==> config.mk <==
export PLATFORM = asap7
export DESIGN_NAME = sample_sequencer
export DESIGN_NICKNAME = d
export VERILOG_FILES = /design/src/rtl/sample_sequencer.sv
export SDC_FILE = /design/constraint.sdc
export NUM_CORES = 1
export LEC_CHECK = 0
export ABC_CLOCK_PERIOD_IN_PS = 420
export BUFFER_PORTS_ARGS = -buffer_cell BUFx2_ASAP7_75t_R
export CELL_PAD_IN_SITES_DETAIL_PLACEMENT = 0
export CELL_PAD_IN_SITES_GLOBAL_PLACEMENT = 2
export CORE_ASPECT_RATIO = 0.7
export CORE_UTILIZATION = 42
export CORNER = TC
export DETAILED_ROUTE_END_ITERATION = 8
export PLACE_DENSITY = 0.9
export REMOVE_ABC_BUFFERS = 1
export SYNTH_ARGS = -nofsm -noshare
export SYNTH_HDL_FRONTEND = slang
export SYNTH_SLANG_ARGS = --single-unit
==> constraint.sdc <==
# times in ps, capacitances in fF
create_clock -name clk -period 420 [get_ports clk]
set_input_delay 126 -clock clk [delete_from_list [all_inputs] [get_ports clk]]
set_output_delay 126 -clock clk [all_outputs]
set_load 3 [all_outputs]
==> src/rtl/sample_sequencer.sv <==
// Master-side request sequencer for the outlier detector: times new_number pulses,
// captures {flag, x} into a first-word-fall-through FIFO and counts outliers per run.
module sample_sequencer #(
    parameter int DATA_W     = 32,
    parameter int HIGH_CYC   = 20,
    parameter int SETTLE_CYC = 8,
    parameter int GAP_CYC    = 51,
    parameter int FIFO_DEPTH = 8
) (
    input  logic              clk,
    input  logic              reset,
    input  logic              start,
    input  logic [15:0]       count,
    output logic              new_number,
    input  logic [DATA_W-1:0] x_in,
    input  logic              flag_in,
    input  logic              rd_en,
    output logic [DATA_W:0]   rd_data,
    output logic              empty,
    output logic              full,
    output logic              busy,
    output logic              done,
    output logic [15:0]       outlier_cnt,
    output logic              overflow
);

    localparam int AW = $clog2(FIFO_DEPTH);
    localparam int TW = 16;

    typedef enum logic [2:0] {IDLE, PULSE, SETTLE, CAPTURE, GAP} state_t;

    state_t          state;
    logic [TW-1:0]   timer;
    logic [15:0]     remaining;

    logic [DATA_W:0] mem [FIFO_DEPTH];
    logic [AW-1:0]   wr_ptr;
    logic [AW-1:0]   rd_ptr;
    logic [AW-1:0]   rd_nxt;
    logic [AW:0]     occ;
    logic            capture;
    logic            do_pop;
    logic            do_push;
    logic [DATA_W:0] din;

    assign capture = (state == CAPTURE);
    assign din     = {flag_in, x_in};
    assign empty   = (occ == '0);
    assign full    = (occ == (AW+1)'(FIFO_DEPTH));
    assign do_pop  = rd_en && !empty;
    // A pop in the capture cycle frees a slot, so a full FIFO still accepts the sample.
    assign do_push = capture && (!full || do_pop);
    assign rd_nxt  = rd_ptr + 1'b1;
    assign busy    = (state != IDLE);

    always_ff @(posedge clk or posedge reset) begin
        if (reset) begin
            state       <= IDLE;
            timer       <= '0;
            remaining   <= '0;
            new_number  <= 1'b0;
            done        <= 1'b0;
            outlier_cnt <= '0;
            overflow    <= 1'b0;
        end else begin
            done <= 1'b0;
            case (state)
                IDLE: begin
                    if (start) begin
                        if (count != '0) begin
                            remaining   <= count;
                            outlier_cnt <= '0;
                            overflow    <= 1'b0;
                            new_number  <= 1'b1;
                            timer       <= TW'(HIGH_CYC - 1);
                            state       <= PULSE;
                        end else begin
                            done <= 1'b1;
                        end
                    end
                end
                PULSE: begin
                    if (timer == '0) begin
                        new_number <= 1'b0;
                        timer      <= TW'(SETTLE_CYC - 1);
                        state      <= SETTLE;
                    end else begin
                        timer <= timer - 1'b1;
                    end
                end
                SETTLE: begin
                    if (timer == '0) begin
                        state <= CAPTURE;
                    end else begin
                        timer <= timer - 1'b1;
                    end
                end
                CAPTURE: begin
                    if (!do_push) begin
                        overflow <= 1'b1;
                    end
                    if (flag_in && (outlier_cnt != '1)) begin
                        outlier_cnt <= outlier_cnt + 1'b1;
                    end
                    remaining <= remaining - 1'b1;
                    if (remaining == 16'd1) begin
                        done  <= 1'b1;
                        state <= IDLE;
                    end else begin
                        timer <= TW'(GAP_CYC - 1);
                        state <= GAP;
                    end
                end
                GAP: begin
                    if (timer == '0) begin
                        new_number <= 1'b1;
                        timer      <= TW'(HIGH_CYC - 1);
                        state      <= PULSE;
                    end else begin
                        timer <= timer - 1'b1;
                    end
                end
                default: state <= IDLE;
            endcase
        end
    end

    always_ff @(posedge clk) begin
        if (do_push) begin
            mem[wr_ptr] <= din;
        end
    end

    // rd_data is a register tracking the head, so it keeps the last popped word when empty.
    always_ff @(posedge clk or posedge reset) begin
        if (reset) begin
            wr_ptr  <= '0;
            rd_ptr  <= '0;
            occ     <= '0;
            rd_data <= '0;
        end else begin
            if (do_push) begin
                wr_ptr <= wr_ptr + 1'b1;
            end
            if (do_pop) begin
                rd_ptr <= rd_nxt;
            end
            case ({do_push, do_pop})
                2'b10:   occ <= occ + 1'b1;
                2'b01:   occ <= occ - 1'b1;
                default: occ <= occ;
            endcase
            if (do_pop) begin
                if (occ != (AW+1)'(1)) begin
                    rd_data <= mem[rd_nxt];
                end else if (do_push) begin
                    rd_data <= din;
                end
            end else if (do_push && empty) begin
                rd_data <= din;
            end
        end
    end

endmodule
==> results.yml, run 1 <==
run_status:
  outcome: "completed"
final_layout:
  drive_above_1_share_pct: 21.56
  finalNonFillerCells: 2141
  design_area_um2: 268.6
  finalNetCount: 1992
  fill_cells: 2889
  syn2layout_area_growth_pct: 7.675
  diodes: 0
clocking:
  cts_buffers: 20
  cts_tree: "done"
  cts_setup_buffers: 0
  cts_resized: 0
  cts_sinks: 361
  cts_root_buffer: "BUFx8"
  ctsHoldBuffers: 0
  path_clk_slew_ps: 17
  cts-htree-levels: 1
  cts_buffer_depth: 3
  clock_latency_ps: 92
power_and_ir_drop:
  ir_drop_mv: 4.402
  p_total_mw: 2.732
  power_density_mw_per_mm2: 10170
  leakagePower_nw: 241.2
routing:
  drc: 0
  first_pass_iters: 4
  drt-m2-wl_mm: 2.271
  postRouteAntennaNets: 0
  wl_m3_mm: 2.372
  viasPerCell: 7.848
  wl_m4_um: 382
  vias: 16803
  drt_iter0_drc: 414
  wirelength_mm: 5.150
  wire_per_inst_um: 2.405
critical_path:
  cp.arrival_ps: 282
  worstSetupEndpointType: "output port"
  r2r_slack_ps: 28
  startpoint: "occ[1]"
  crit_type: "reg2out"
  path_depth: 3
  cp_data_required_time_ps: 294
  reg2reg_depth: 7
  r2r_end: "rd_data[26]"
  crit_buf_inv: 1
  max_stage_delay_ps: 78
  crit_chain: "AND2x2 -> AND3x1 -> BUFx2"
  r2r_start: "rd_ptr[1]"
  startpoint_type: "register"
  critPathMaxFanout: 6
  endpoint: "empty"
  slowest_stage: "DFFASRHQNx1"
  path_delay_family: "simple AND/OR/NAND/NOR gates"
floorplan:
  coreArea_um2: 588.3
  die_h_um: 22.39
  dieWidth_um: 31.13
  rows: 75
  pin_count: 108
  initial_utilization_pct: 42.40
  die-area_um2: 696.8
timing:
  fin_crit_sh_pct: 97.14
  fin_ws_ps: 12.02
  maxSlewViolCount: 0
  hold_slack_ps: 48.21
  relSlewSlack_pct: 49.80
  clock_skew_ps: 9.148
  setup_viol: 0
  worst_pin_slew_ps: 160.6
  rsz0062_at_grt: "no"
  fin_crit_ps: 408.0
  finalHoldViolCount: 0
  fmax_mhz: 2451
place:
  post_dp_cell_area_um2: 260.5
  dp.cells: 2105
  dp_slack_ps: 10.41
  gp_congestion: 0.5540
  portBuffers: 107
  dp_hpwl_mm: 3.184
synth:
  synth_ff_type: "DFFHQNx1"
  netlist_top_cells_area: "DFFHQNx1 31%, DFFASRHQNx1 15%, AO21x1 13%"
  synth_top_area_share_pct: 30.86
  ys_seq_elements: 361
  yosysSeqAreaShare_pct: 45.61
  synth_common_cells: "375 x AO21x1, 275 x NOR2x1, 264 x DFFHQNx1"
  synth_area_um2: 249.4
  syn-instance-count: 1827
  synth_largest_area_cell: "DFFHQNx1"
  avgSynthCellArea_um2: 0.1365
  synth.most_common_cell: "AO21x1"
  synth.distinct_cells: 43
  async_reset_ff_share_pct: 26.87
  yosys_warnings: 1
grt:
  grt_usage_pct: 8.655
  use_m3_pct: 16.82
  grt_util_m2_pct: 22.51
  grt_max_degree: 67
  use_m4_pct: 1.557
  globalRoute.totalOverflow: 0
  grt_pass1_vias: 14974
  grt_pass1_wl_mm: 7.929
  top_usage_layer: "M2"
min_path:
  hold_class: "in2async"
run:
  maxCapViolations: 0
-- registers in the layout, indices dropped and copies added, names as in the netlist --
register,flops
done,1
overflow,1
wr_ptr,3
rd_data,33
timer,16
remaining,16
outlier_cnt,16
new_number,1
mem,264
state,3
occ,4
rd_ptr,3
-- per-layer routing --
layer	up-vias	share of wire, %
M2	9474	44
M4	119	7.4
M1	6425	-
M7	-	0
M5	0	2.4
M6	0	0
M3	785	46
-- power breakdown --
| group | internal (mW) | switching (mW) |
|---|---|---|
| clock network | 0.356 | 0.357 |
| registers | 1.05 | 0.0474 |
| logic | 0.427 | 0.495 |
-- cells by family after synthesis --
group	share of synthesized area, %
buffers and inverters	6.717
AOI/OAI and AO/OA	29.72
adders and majority gates	0.05261
and+or+nand+nor	17.18
DFF	45.61
xor gates and xnor gates	0.7073
other	0.01754
-- worst min path at each step --
stage | start | endpoint | cells past startpoint
2_1_floorplan | rd_data[0] | rd_data[0] | 1
3_3_place_gp | rd_data[14] | rd_data[14] | 1
3_5_place_dp | rd_data[1] | rd_data[1] | 1
4_1_cts | reset | rd_data[13] | 2
5_1_grt | reset | rd_data[12] | 2
6_report | reset | rd_data[13] | 2
-- metrics by stage --
stage / utilization, % / setup TNS [ps]
after detailed placement: 44.27 / 0
after global placement: 44.27 / 0
final: 45.65 / 0
after CTS: 45.65 / 0
after floorplan: - / -62554
after global routing: 45.65 / 0
-- area by class of cell --
class | count | area, um2 | share of cell area [%]
Clock buffer | 31 | 7.203 | 2.682
Clock inverter | 5 | 0.9040 | 0.3366
Inverter | 94 | 4.199 | 1.564
Multi-Input combinational cell | 1209 | 118.9 | 44.27
Sequential cell | 361 | 113.8 | 42.36
Tap cell | 188 | 5.482 | 2.041
Tie cell | 97 | 4.243 | 1.580
Timing Repair Buffer | 156 | 13.89 | 5.174
-- cells in the final DEF, fill, tap and decap left out, types with 4 or more instances in the layout --
| master | Yosys | final |
|---|---|---|
| OA211x2 | 20 | 20 |
| OA22x2 | 16 | 16 |
| BUFx3 | 10 | 32 |
| OR3x1 | 49 | 49 |
| NOR2x1 | 275 | 275 |
| BUFx6f | 3 | 11 |
| AND5x1 | 7 | 7 |
| BUFx4f | 5 | 4 |
| BUFx2 | 143 | 113 |
| AOI21x1 | 48 | 48 |
| OA21x2 | 133 | 133 |
| INVx1 | 93 | 92 |
| AND4x1 | 9 | 9 |
| AND3x1 | 48 | 48 |
| OR4x1 | 15 | 15 |
| OR2x2 | 8 | 8 |
| AO32x1 | 6 | 6 |
| OAI22x1 | 6 | 6 |
| AO221x1 | 6 | 6 |
| TIEHIx1 | 1 | 97 |
| AND2x2 | 31 | 31 |
| OAI21x1 | 20 | 20 |
| BUFx10 | 0 | 4 |
| AOI22x1 | 30 | 30 |
| DFFHQNx1 | 264 | 264 |
| BUFx16f | 0 | 18 |
| OR5x1 | 4 | 4 |
| NAND2x1 | 27 | 27 |
| DFFASRHQNx1 | 97 | 97 |
| AO22x1 | 54 | 54 |
| AO21x1 | 375 | 374 |
| XNOR2x2 | 9 | 9 |
Power figures use the tool's default switching activity.
==> inputs of run 2 (changes only) <==
--- a/config.mk
+++ b/config.mk
@@ -13,7 +13,7 @@
 export CORE_UTILIZATION = 42
 export CORNER = TC
 export DETAILED_ROUTE_END_ITERATION = 8
-export PLACE_DENSITY = 0.9
+export PLACE_DENSITY_LB_ADDON = 0.1
 export REMOVE_ABC_BUFFERS = 1
 export SYNTH_ARGS = -nofsm -noshare
 export SYNTH_HDL_FRONTEND = slang
==> run 2 against run 1 <==
  * Worst hold slack improved by 5.8 ps
  * Non-clock buffer count rose by 8
  * Clock power rose by 1%
  * Largest power group unchanged
  * Routed wire length rose by 7.6%
  * Largest cell class unchanged
  * Global-route usage rose by 0.74 points
  * Register-to-register slack improved by 7 ps
  * Clock skew rose by 2.7 ps
  * First-iteration DRC count fell by 7.5%
  * Setup slack got worse by 1.4 ps
==> results.yml, run 2 (same netlist as run 1, synthesis figures left out) <==
run_status:
  outcome: "completed"
timing:
  relSlewSlack_pct: 35.41
  finalHoldViolCount: 0
  worst_pin_slew_ps: 206.7
  maxSlewViolCount: 0
  rsz0062_at_grt: "no"
  setup_viol: 0
  clock_skew_ps: 11.83
  fin_crit_ps: 409.4
  fmax_mhz: 2443
  fin_crit_sh_pct: 97.47
  fin_setup_tns_ps: 0
final_layout:
  design_area_um2: 268.7
  final_cell_mix: "374 x AO21x1, 275 x NOR2x1, 264 x DFFHQNx1"
  drive_above_1_share_pct: 21.84
  diodes: 0
  fill_cells: 2941
  top_register: "mem"
  finalNonFillerCells: 2148
  largest_register_ffs: 264
  mostFrequentLayoutCell: "AO21x1"
  finalNetCount: 2000
  final_util_pct: 45.68
  top_regs: "mem: 264 flops, rd_data: 33 flops"
  syn2layout_area_growth_pct: 7.734
place:
  dp.cells: 2111
  portBuffers: 107
  dp_hpwl_mm: 3.368
  gp_congestion: 0.5479
  post_dp_cell_area_um2: 260.7
routing:
  vias: 16730
  drc: 0
  wl_m4_um: 317
  wire_per_inst_um: 2.579
  wl_m3_mm: 2.471
  drt-m2-wl_mm: 2.604
  first_pass_iters: 4
  drt_iter0_drc: 383
  viasPerCell: 7.789
  wirelength_mm: 5.539
  dr.max_layer_used: "M5"
  postRouteAntennaNets: 0
critical_path:
  crit_type: "reg2out"
  startpoint_type: "register"
  cp.arrival_ps: 283
  worstSetupEndpointType: "output port"
  r2r_slack_ps: 35
  cp_data_required_time_ps: 294
  critPathMaxFanout: 5
floorplan:
  rows: 75
  coreArea_um2: 588.3
  die-area_um2: 696.8
  pin_count: 108
  die_h_um: 22.39
  initial_utilization_pct: 42.40
  dieWidth_um: 31.13
run:
  maxCapViolations: 0
clocking:
  cts-htree-levels: 1
  cts_buffer_depth: 3
  path_clk_slew_ps: 24
  cts_tree: "done"
  cts_sinks: 361
  ctsHoldBuffers: 0
  cts_root_buffer: "BUFx8"
  cts_buffers: 20
  clock_latency_ps: 94
min_path:
  hold_class: "in2reg"
grt:
  grt_usage_pct: 9.399
  grt_pass1_wl_mm: 8.416
  grt_max_degree: 59
  globalRoute.totalOverflow: 0
  grt_pass1_vias: 15043
power_and_ir_drop:
  p_total_mw: 2.756
  ir_drop_mv: 4.322
  power_density_mw_per_mm2: 10260
  leakagePower_nw: 241.9
run 2: what timing repair did:
item	CTS	global route
resized for setup	0	0
setup endpoints to repair	0	1
setup buffers	0	2
run 2: worst paths after layout:
path                        startpoint  cells past startpoint           end
hold reg to reg            rd_data[12]                      1   rd_data[12]
max in group asynchronous        reset                      3     rd_ptr[1]
min in group asynchronous        reset                      2      timer[7]
setup / recovery                occ[2]                      3         empty
setup reg to reg             rd_ptr[1]                      5   rd_data[13]
hold / removal                count[9]                      2  remaining[9]
run 2: layer usage:
| metal | vias up | global-route usage, % |
|---|---|---|
| M1 | 6440 | - |
| M2 | 9493 | 25.47 |
| M3 | 687 | 17.50 |
| M4 | 110 | 1.425 |
| M5 | 0 | 1.666 |
| M6 | 0 | 0 |
| M7 | - | 0 |
run 2: metrics by stage:
| step | worst slack [ps] | hold WS (ps) |
|---|---|---|
| after CTS | 2.472 | 53.44 |
| after detailed placement | 0.1660 | 56.91 |
| after global routing | 2.184 | 52.97 |
| final | 10.63 | 54.01 |
| after global placement | 1.908 | 56.89 |
| after floorplan | -415.5 | 55.20 |
run 2: worst max-delay path, cell delays in order (launching register included):
cell         delay, ps
DFFASRHQNx1         74
AND2x2              35
AND3x1              44
BUFx2               34
run 2: final cells by class:
cell class	count	area, um2	area share [%]
tie	97	4.243	1.579
timing repair buffer	164	14.36	5.345
multi-input combinational	1209	118.9	44.24
clock inverter	6	0.4811	0.1791
sequential	361	113.8	42.33
clock buffer	29	7.305	2.718
tap	188	5.482	2.040
inverter	94	4.199	1.563
run 2: power by group:
group / internal, mW / switching [mW] / leakage (nW)
clock: 0.366 / 0.358 / 11.7
combinational: 0.428 / 0.505 / 157
sequential: 1.05 / 0.0502 / 73.4
total: 1.84 / 0.913 / 242
==> inputs of run 3 (changes only) <==
==> constraint.sdc (replaced) <==
# times in ps, capacitances in fF
create_clock -name clk -period 420 [get_ports clk]
set_input_delay 63 -clock clk [delete_from_list [all_inputs] [get_ports clk]]
set_output_delay 63 -clock clk [all_outputs]
set_load 3 [all_outputs]
==> run 3 against run 2 <==
  * Combinational power shrank 1%
  * Sequential power is essentially flat
  * First-iteration DRC count shrank 11%
  * Sequential share of layout area is essentially flat
  * Sequential cell count is the same
  * Setup slack gained 30 ps
  * Largest cell class unchanged
==> results.yml, run 3 (same netlist as run 1, synthesis figures left out) <==
critical_path:
  startpoint_type: "register"
  cp_data_required_time_ps: 487
  cp.arrival_ps: 447
  critPathMaxFanout: 60
  worstSetupEndpointType: "register"
  crit_type: "reg2reg"
grt:
  grt_pass1_vias: 14832
  grt_pass1_wl_mm: 8.135
  grt_max_degree: 68
  grt_usage_pct: 8.998
  globalRoute.totalOverflow: 0
final_layout:
  finalNonFillerCells: 2141
  diodes: 0
  finalNetCount: 1992
  syn2layout_area_growth_pct: 7.827
  top_regs: "mem: 264 flops, rd_data: 33 flops"
  top_register: "mem"
  largest_register_ffs: 264
  drive_above_1_share_pct: 21.56
  design_area_um2: 268.9
  final_cell_mix: "374 x AO21x1, 275 x NOR2x1, 264 x DFFHQNx1"
  mostFrequentLayoutCell: "AO21x1"
timing:
  fin_ws_ps: 40.42
  relSlewSlack_pct: 49.92
  setup_viol: 0
  worst_pin_slew_ps: 160.2
  fmax_mhz: 2634
  maxSlewViolCount: 0
  fin_crit_sh_pct: 90.38
  rsz0062_at_grt: "no"
  fin_crit_ps: 379.6
  finalHoldViolCount: 0
  clock_skew_ps: 9.746
  fin_setup_tns_ps: 0
power_and_ir_drop:
  leakagePower_nw: 240.2
  power_density_mw_per_mm2: 10530
  ir_drop_mv: 4.682
floorplan:
  die-area_um2: 696.8
  pin_count: 108
  initial_utilization_pct: 42.40
  die_h_um: 22.39
  coreArea_um2: 588.3
  dieWidth_um: 31.13
  rows: 75
run_status:
  outcome: "completed"
run:
  maxCapViolations: 0
clocking:
  cts_root_buffer: "BUFx8"
  cts_setup_buffers: 0
  cts_buffers: 21
  cts_buffer_depth: 3
  cts_resized: 0
  cts_tree: "done"
  cts-htree-levels: 1
  path_clk_slew_ps: 19
  clock_latency_ps: 92
  ctsHoldBuffers: 7
  cts_sinks: 361
place:
  dp_hpwl_mm: 3.224
  post_dp_cell_area_um2: 258.9
  dp.cells: 2095
  dp_slack_ps: 30.35
  gp_congestion: 0.5289
  portBuffers: 107
routing:
  drc: 0
  wl_m4_um: 276
  wl_m3_mm: 2.305
  viasPerCell: 7.707
  vias: 16501
  wirelength_mm: 5.320
  wire_per_inst_um: 2.485
  first_pass_iters: 4
  drt_iter0_drc: 341
  drt-m2-wl_mm: 2.598
  postRouteAntennaNets: 0
min_path:
  hold_class: "in2reg"
## run 3: changes by cell type in the layout (fill, tap and decap cells not counted)
cell / change
BUFx2: +11
BUFx3: -10
BUFx24: +5
BUFx6f: -5
BUFx10: -4
BUFx8: -2
BUFx4f: -1
CKINVDCx5p33: +1
INVx4: -1
INVx5: -1
## run 3: worst paths after layout
kind                              from     endpoint  slack (ps)  depth (start not counted)
setup / recovery              state[1]  rd_data[31]          40                          8
hold / removal                x_in[30]   mem[6][30]           5                          2
setup reg to reg              state[1]  rd_data[31]          40                          8
hold reg to reg            rd_data[29]  rd_data[29]          57                          1
max in group asynchronous        reset  rd_data[26]         294                          4
min in group asynchronous        reset    timer[14]           5                          3
## run 3: cell type report
class | instances | area, um2
Clock inverter | 5 | 0.6124
Multi-Input combinational cell | 1209 | 118.9
Inverter | 94 | 4.199
Clock buffer | 32 | 8.733
Sequential cell | 361 | 113.8
Tie cell | 97 | 4.243
Fill cell | 2960 | 319.4
Timing Repair Buffer | 155 | 13.03
Tap cell | 188 | 5.482
## run 3: per-layer routing
layer | GRT usage (%) | part of all wire (%) | vias up
M1 | - | - | 6425
M2 | 24.65 | 49 | 9320
M3 | 16.49 | 43 | 638
M4 | 1.369 | 5.2 | 118
M5 | 1.684 | 2.6 | 0
M6 | 0 | 0 | 0
M7 | 0 | 0 | -
## run 3: power by group
part / leakage, nW / switching (mW) / internal, mW
Clock: 14.0 / 0.366 / 0.444
Combinational: 153 / 0.495 / 0.427
Sequential: 73.4 / 0.0506 / 1.05
Total: 240 / 0.911 / 1.92
## run 3: per-stage QoR
stage | util, % | hold slack [ps] | total power, mW
after floorplan | - | 55.20 | 1.857
after global placement | 44.01 | 56.93 | 2.057
after detailed placement | 44.01 | 57.22 | 2.059
after CTS | 45.69 | 0.4091 | 2.853
after global routing | 45.72 | 0.1484 | 2.928
final | 45.72 | 4.598 | 2.832
## run 3: critical path, stage by stage (launching register included)
cell and delay (ps):
DFFASRHQNx1 61, BUFx3 33, INVx1 22, AND3x1 33, BUFx6f 34, OAI22x1 34
BUFx24 39, AOI21x1 27, AOI22x1 18
